**config.mk**
```make
export PLATFORM = ihp-sg13g2
export DESIGN_NAME = vidtiming
export DESIGN_NICKNAME = d
export VERILOG_FILES = /design/src/rtl/video_pkg.sv /design/src/rtl/raster_counter.sv /design/src/rtl/vidtiming.sv
export SDC_FILE = /design/constraint.sdc
export NUM_CORES = 1
export LEC_CHECK = 0
export ABC_AREA = 1
export BUFFER_PORTS_ARGS = -buffer_cell sg13g2_buf_2
export CAP_MARGIN = 20
export CORE_AREA = 24 24 100 103
export CTS_BUF_LIST = sg13g2_buf_8 sg13g2_buf_16
export DETAILED_ROUTE_END_ITERATION = 10
export DIE_AREA = 0 0 124 127
export GPL_ROUTABILITY_DRIVEN = 0
export PLACE_DENSITY_LB_ADDON = 0.2
export RECOVER_POWER = 50
export SYNTH_ARGS = -nofsm -noshare
export SYNTH_HDL_FRONTEND = slang
export SYNTH_SLANG_ARGS = --single-unit
```
**constraint.sdc**
```tcl
create_clock -name clk -period 1.2 [get_ports clk]
set_input_delay 0.06 -clock clk [delete_from_list [all_inputs] [get_ports clk]]
set_output_delay 0.06 -clock clk [all_outputs]
set_load 0.05 [all_outputs]
```
**src/rtl/video_pkg.sv**
```systemverilog
// Shared raster constants and NMI state encoding for the video timing block.
// The top exposes these as parameter defaults so a reduced raster can be built.
package video_pkg;

  localparam int H_TOTAL     = 768;
  localparam int V_TOTAL     = 264;
  localparam int V_ACT_START = 16;
  localparam int V_ACT_END   = 240;
  localparam int HSYNC_START = 576;
  localparam int HSYNC_END   = 640;
  localparam int VSYNC_START = 248;
  localparam int VSYNC_END   = 252;

  localparam int H_W = 10;
  localparam int V_W = 9;

  typedef enum logic {
    IDLE   = 1'b0,
    ASSERT = 1'b1
  } nmi_state_t;

endpackage

```
**src/rtl/raster_counter.sv**
```systemverilog
// Wrap counter 0..TOTAL-1 with an enable; tc flags the last count so the
// next stage can advance in the same cycle this one wraps.
module raster_counter #(
  parameter int W     = 10,
  parameter int TOTAL = 768
) (
  input  logic         clk,
  input  logic         rst_n,
  input  logic         en,
  output logic [W-1:0] cnt,
  output logic         tc
);

  localparam logic [W-1:0] LAST = W'(TOTAL - 1);

  assign tc = (cnt == LAST);

  always_ff @(posedge clk or negedge rst_n) begin
    if (!rst_n) begin
      cnt <= '0;
    end else if (en) begin
      cnt <= tc ? '0 : cnt + W'(1);
    end
  end

endmodule

```
**src/rtl/vidtiming.sv**
```systemverilog
// Raster timing generator: H/V counters, blanking and sync, CPU-written flip
// and NMI-mask latches, frame-aligned flip staging and the vblank NMI FSM.
module vidtiming
  import video_pkg::*;
#(
  parameter int H_TOTAL     = video_pkg::H_TOTAL,
  parameter int V_TOTAL     = video_pkg::V_TOTAL,
  parameter int V_ACT_START = video_pkg::V_ACT_START,
  parameter int V_ACT_END   = video_pkg::V_ACT_END,
  parameter int HSYNC_START = video_pkg::HSYNC_START,
  parameter int HSYNC_END   = video_pkg::HSYNC_END,
  parameter int VSYNC_START = video_pkg::VSYNC_START,
  parameter int VSYNC_END   = video_pkg::VSYNC_END
) (
  input  logic       clk,
  input  logic       rst_n,
  input  logic       wrn,
  input  logic       ctrl_ena,
  input  logic       addr,
  input  logic       din,
  output logic [9:0] htiming,
  output logic [7:0] vtiming,
  output logic [7:0] vtiming_f,
  output logic       cmpblk,
  output logic       vblank,
  output logic       hsync_n,
  output logic       vsync_n,
  output logic       flip_ena,
  output logic       nmi_n,
  output nmi_state_t nmi_state
);

  localparam logic [9:0] HS_S    = 10'(HSYNC_START);
  localparam logic [9:0] HS_E    = 10'(HSYNC_END);
  localparam logic [8:0] V_AS    = 9'(V_ACT_START);
  localparam logic [8:0] V_AE    = 9'(V_ACT_END);
  localparam logic [8:0] V_ENTRY = 9'(V_ACT_END - 1);
  localparam logic [8:0] VS_S    = 9'(VSYNC_START);
  localparam logic [8:0] VS_E    = 9'(VSYNC_END);

  logic [9:0] hcnt;
  logic [8:0] vcnt;
  logic       h_tc;
  logic       v_tc;

  raster_counter #(.W(H_W), .TOTAL(H_TOTAL)) u_hcnt (
    .clk   (clk),
    .rst_n (rst_n),
    .en    (1'b1),
    .cnt   (hcnt),
    .tc    (h_tc)
  );

  raster_counter #(.W(V_W), .TOTAL(V_TOTAL)) u_vcnt (
    .clk   (clk),
    .rst_n (rst_n),
    .en    (h_tc),
    .cnt   (vcnt),
    .tc    (v_tc)
  );

  // CPU write: one latch update per clk while ctrl_ena is high and wrn is low.
  logic wr;
  logic wr_flip;
  logic wr_mask;
  logic frame_wrap;
  logic vbl_entry;

  assign wr         = ctrl_ena & ~wrn;
  assign wr_flip    = wr & ~addr;
  assign wr_mask    = wr & addr;
  assign frame_wrap = h_tc & v_tc;
  // True in the last cycle before vcnt reaches V_ACT_END.
  assign vbl_entry  = h_tc & (vcnt == V_ENTRY);

  logic flip_pend;
  logic nmi_mask;

  always_ff @(posedge clk or negedge rst_n) begin
    if (!rst_n) begin
      flip_pend <= 1'b0;
      nmi_mask  <= 1'b0;
      flip_ena  <= 1'b0;
    end else begin
      if (wr_flip) flip_pend <= din;
      if (wr_mask) nmi_mask  <= din;
      if (frame_wrap) flip_ena <= flip_pend;
    end
  end

  nmi_state_t state_q;
  nmi_state_t state_d;
  logic       mask_eff;

  always_ff @(posedge clk or negedge rst_n) begin
    if (!rst_n) state_q <= IDLE;
    else        state_q <= state_d;
  end

  // A write landing in the entry cycle decides the mask, so write-0 wins.
  always_comb begin
    state_d  = state_q;
    mask_eff = wr_mask ? din : nmi_mask;
    case (state_q)
      IDLE:    if (vbl_entry && mask_eff) state_d = ASSERT;
      ASSERT:  if (wr_mask && !din)       state_d = IDLE;
      default: state_d = IDLE;
    endcase
  end

  logic hblank;

  assign hblank    = hcnt[9];
  assign htiming   = hcnt;
  assign vtiming   = vcnt[7:0];
  assign vtiming_f = vcnt[7:0] ^ {8{flip_ena}};
  assign vblank    = (vcnt < V_AS) | (vcnt >= V_AE);
  assign cmpblk    = hblank | vblank;
  assign hsync_n   = ~((hcnt >= HS_S) & (hcnt < HS_E));
  assign vsync_n   = ~((vcnt >= VS_S) & (vcnt < VS_E));
  assign nmi_n     = (state_q == IDLE);
  assign nmi_state = state_q;

endmodule

```
==> results.tsv <==
metric	value	unit
metal3WireLength	1.95	mm
cts.clk_slew.worst_paths	0.03	ns
ios	39	
cp_num_buf_inv	1	
syn2layout_area_growth	22.6	%
metal2Wirelength	2.36	mm
hold_violations	0	
status	finished clean	
cts_max_level	2	
cp-start-kind	register	
synth_top_area_share	0.505	
yosysUniqueCellTypes	18	
tap_cells	0	
wirelength	4.35	mm
maxCapViolCount	0	
rows	20	
cts_tree	built	
post_drt_via_cell_ratio	5.15	
antenna_found_initial	0	
nNetsFinal	201	
clock_sinks	23	
grt_max_degree	9	
period_minus_slack	1.09	ns
finalSetupTns	0	ns
vias	1010	
crit_slowest_cell	dfrbpq_2	
clockRootBuffer	buf_8	
syn_area	2230	sq um
ys_seq_area_frac	0.505	
r2r_slack	0.11	ns
die_y	127	um
final_util	0.477	
ys_ff_latch	23	
post_drt_wl_per_cell	22.2	um
cpMostUsedCell	nor3_2	
final.period_utilization	0.908	
drtIter0Drc	33	
rsz0062_at_grt	no	
drive_gt1_frac	0.214	
crit_family	simple AND/OR/NAND/NOR gates	
die_w	124	um
worst-slew-pin-transition	0.223	ns
fmax	918	MHz
critPathKind	reg -> reg	
dr_wl_metal4	45	um
drc_errors	0	
grt_overflow	0	
slew_headroom	0.911	
grt_pass1_wl	6.76	mm
peakVddDrop	8.50	mV
syn-num-nets	151	
dp_hpwl	3.63	mm
ys_warn_count	1	
initial_core_util	0.389	
maxSlewViolCount	0	
hp-class	in -> reg	
fanout_violations	0	
dieArea	15700	sq um
synthCells	145	
cpPeakStageDelay	0.20	ns
synth_top_area_cell	dfrbpq_1	
crit_chain	nand2_2, nor3_2, nand4_1, nor3_2, buf_1, nand2_1, o21ai_1	
arrival	1.10	ns
skew	0.00467	ns
coreArea	5730	sq um
synth.area.top_cells	dfrbpq_1 (50%), nand2_1 (8.5%), xor2_1 (7.2%), xnor2_1 (5.9%), o21ai_1 (4.9%)	
p_per_area	575	nW/um^2
cts_buffers	5	
track_usage	0.0384	
worst_setup_path_end_kind	register	
syn_area_per_cell	15.4	sq um
power.leakage	197	nW
n_antenna_cell	0	
critical_path.max_fanout	5	
postRouteAntennaNets	0	
cts_buffer_depth	2	
port_buffers	38	
firstDrtPassIters	4	
grt_pass1_vias	1079	
cp.required	1.21	ns
final_cell_mix	nand2_1 (26), buf_2 (26), buf_1 (25), inv_1 (21), dfrbpq_1 (19)	
finalSetupViolCount	0	
clkLatencyLatePin	0.14	ns
-- logic make-up after synthesis --
| kind of cell | count (synthesis) | share of synthesized area |
|---|---|---|
| simple gates | 59 | 0.222 |
| buf+inv | 29 | 0.0862 |
| flops | 23 | 0.505 |
| xor+xnor | 20 | 0.130 |
| compound gates | 14 | 0.0569 |
-- report_power, final --
part / switching [mW] / internal, mW
Sequential: 0.00311 / 1.04
Clock: 0.190 / 0.315
Combinational: 0.0174 / 0.00923
Total: 0.211 / 1.36
-- per-stage QoR --
| stage | area (sq um) | worst slack (ns) | instances | hold slack [ns] | total power [mW] |
|---|---|---|---|---|---|
| CTS | 2740 | 0.0356 | 196 | 0.115 | 1.59 |
| global route | 2740 | 0.00494 | 196 | 0.135 | 1.62 |
| floorplan | 2240 | -0.111 | 145 | 0.157 | 1.06 |
| global placement | 2600 | 0.105 | 188 | 0.258 | 1.08 |
| detailed placement | 2600 | 0.0533 | 188 | 0.260 | 1.08 |
| finish | 2740 | 0.110 | 196 | 0.120 | 1.57 |
-- sequential cells by signal, indices dropped and copies added, names as in the netlist --
register and flops:
u_vcnt.cnt 9, nmi_state 1, flip_ena 1, u_hcnt.cnt 10
nmi_mask 1, flip_pend 1
-- synth_stat cells (all sizes together) --
library cell	instances
a21oi	2
xnor2	9
inv	19
xor2	11
nand3	10
nand3b	1
o21ai	12
nor2b	2
nor3	7
nand4	2
nand2b	1
nor2	9
buf	10
dfrbpq	23
nand2	27
-- path summary, 6_finish.rpt --
path | depth (start not counted) | end | from
max in group asynchronous | 2 | u_vcnt.cnt[1] | rst_n
worst min-delay path | 3 | flip_pend | din
worst min register to register | 1 | u_hcnt.cnt[0] | u_hcnt.cnt[0]
worst max register to register | 7 | u_vcnt.cnt[2] | u_hcnt.cnt[0]
worst max-delay path | 7 | u_vcnt.cnt[2] | u_hcnt.cnt[0]
min in group asynchronous | 1 | u_hcnt.cnt[0] | rst_n
-- worst register-to-register path, stage by stage, from the launching register on --
cell and delay, ns:
dfrbpq_2 0.20, nand2_2 0.08, nor3_2 0.09, nand4_1 0.18, nor3_2 0.15, buf_1 0.15, nand2_1 0.07, o21ai_1 0.04
-- routing by layer --
layer,part of all wire,global-route usage,up-vias
Metal5,0,0,-
Metal4,0.010,0,0
Metal3,0.45,0.0627,4
Metal2,0.54,0.0952,437
Metal1,-,-,569
-- timing repair --
action,4_1_cts,5_1_grt
setup buffers,0,0
hold buffers,0,0
setup endpoints to repair,0,7
resized for setup,0,5
-- layout make-up --
| type | count | area, sq um |
|---|---|---|
| clock buffers | 5 | 118 |
| multi-input cells | 93 | 916 |
| flip-flops and latches | 23 | 1130 |
| repair buffers | 53 | 446 |
| inverters | 19 | 105 |
| fillers | 362 | 3000 |
| clock inverters | 3 | 16.3 |
Note: power is estimated with default switching activity, not from simulation.
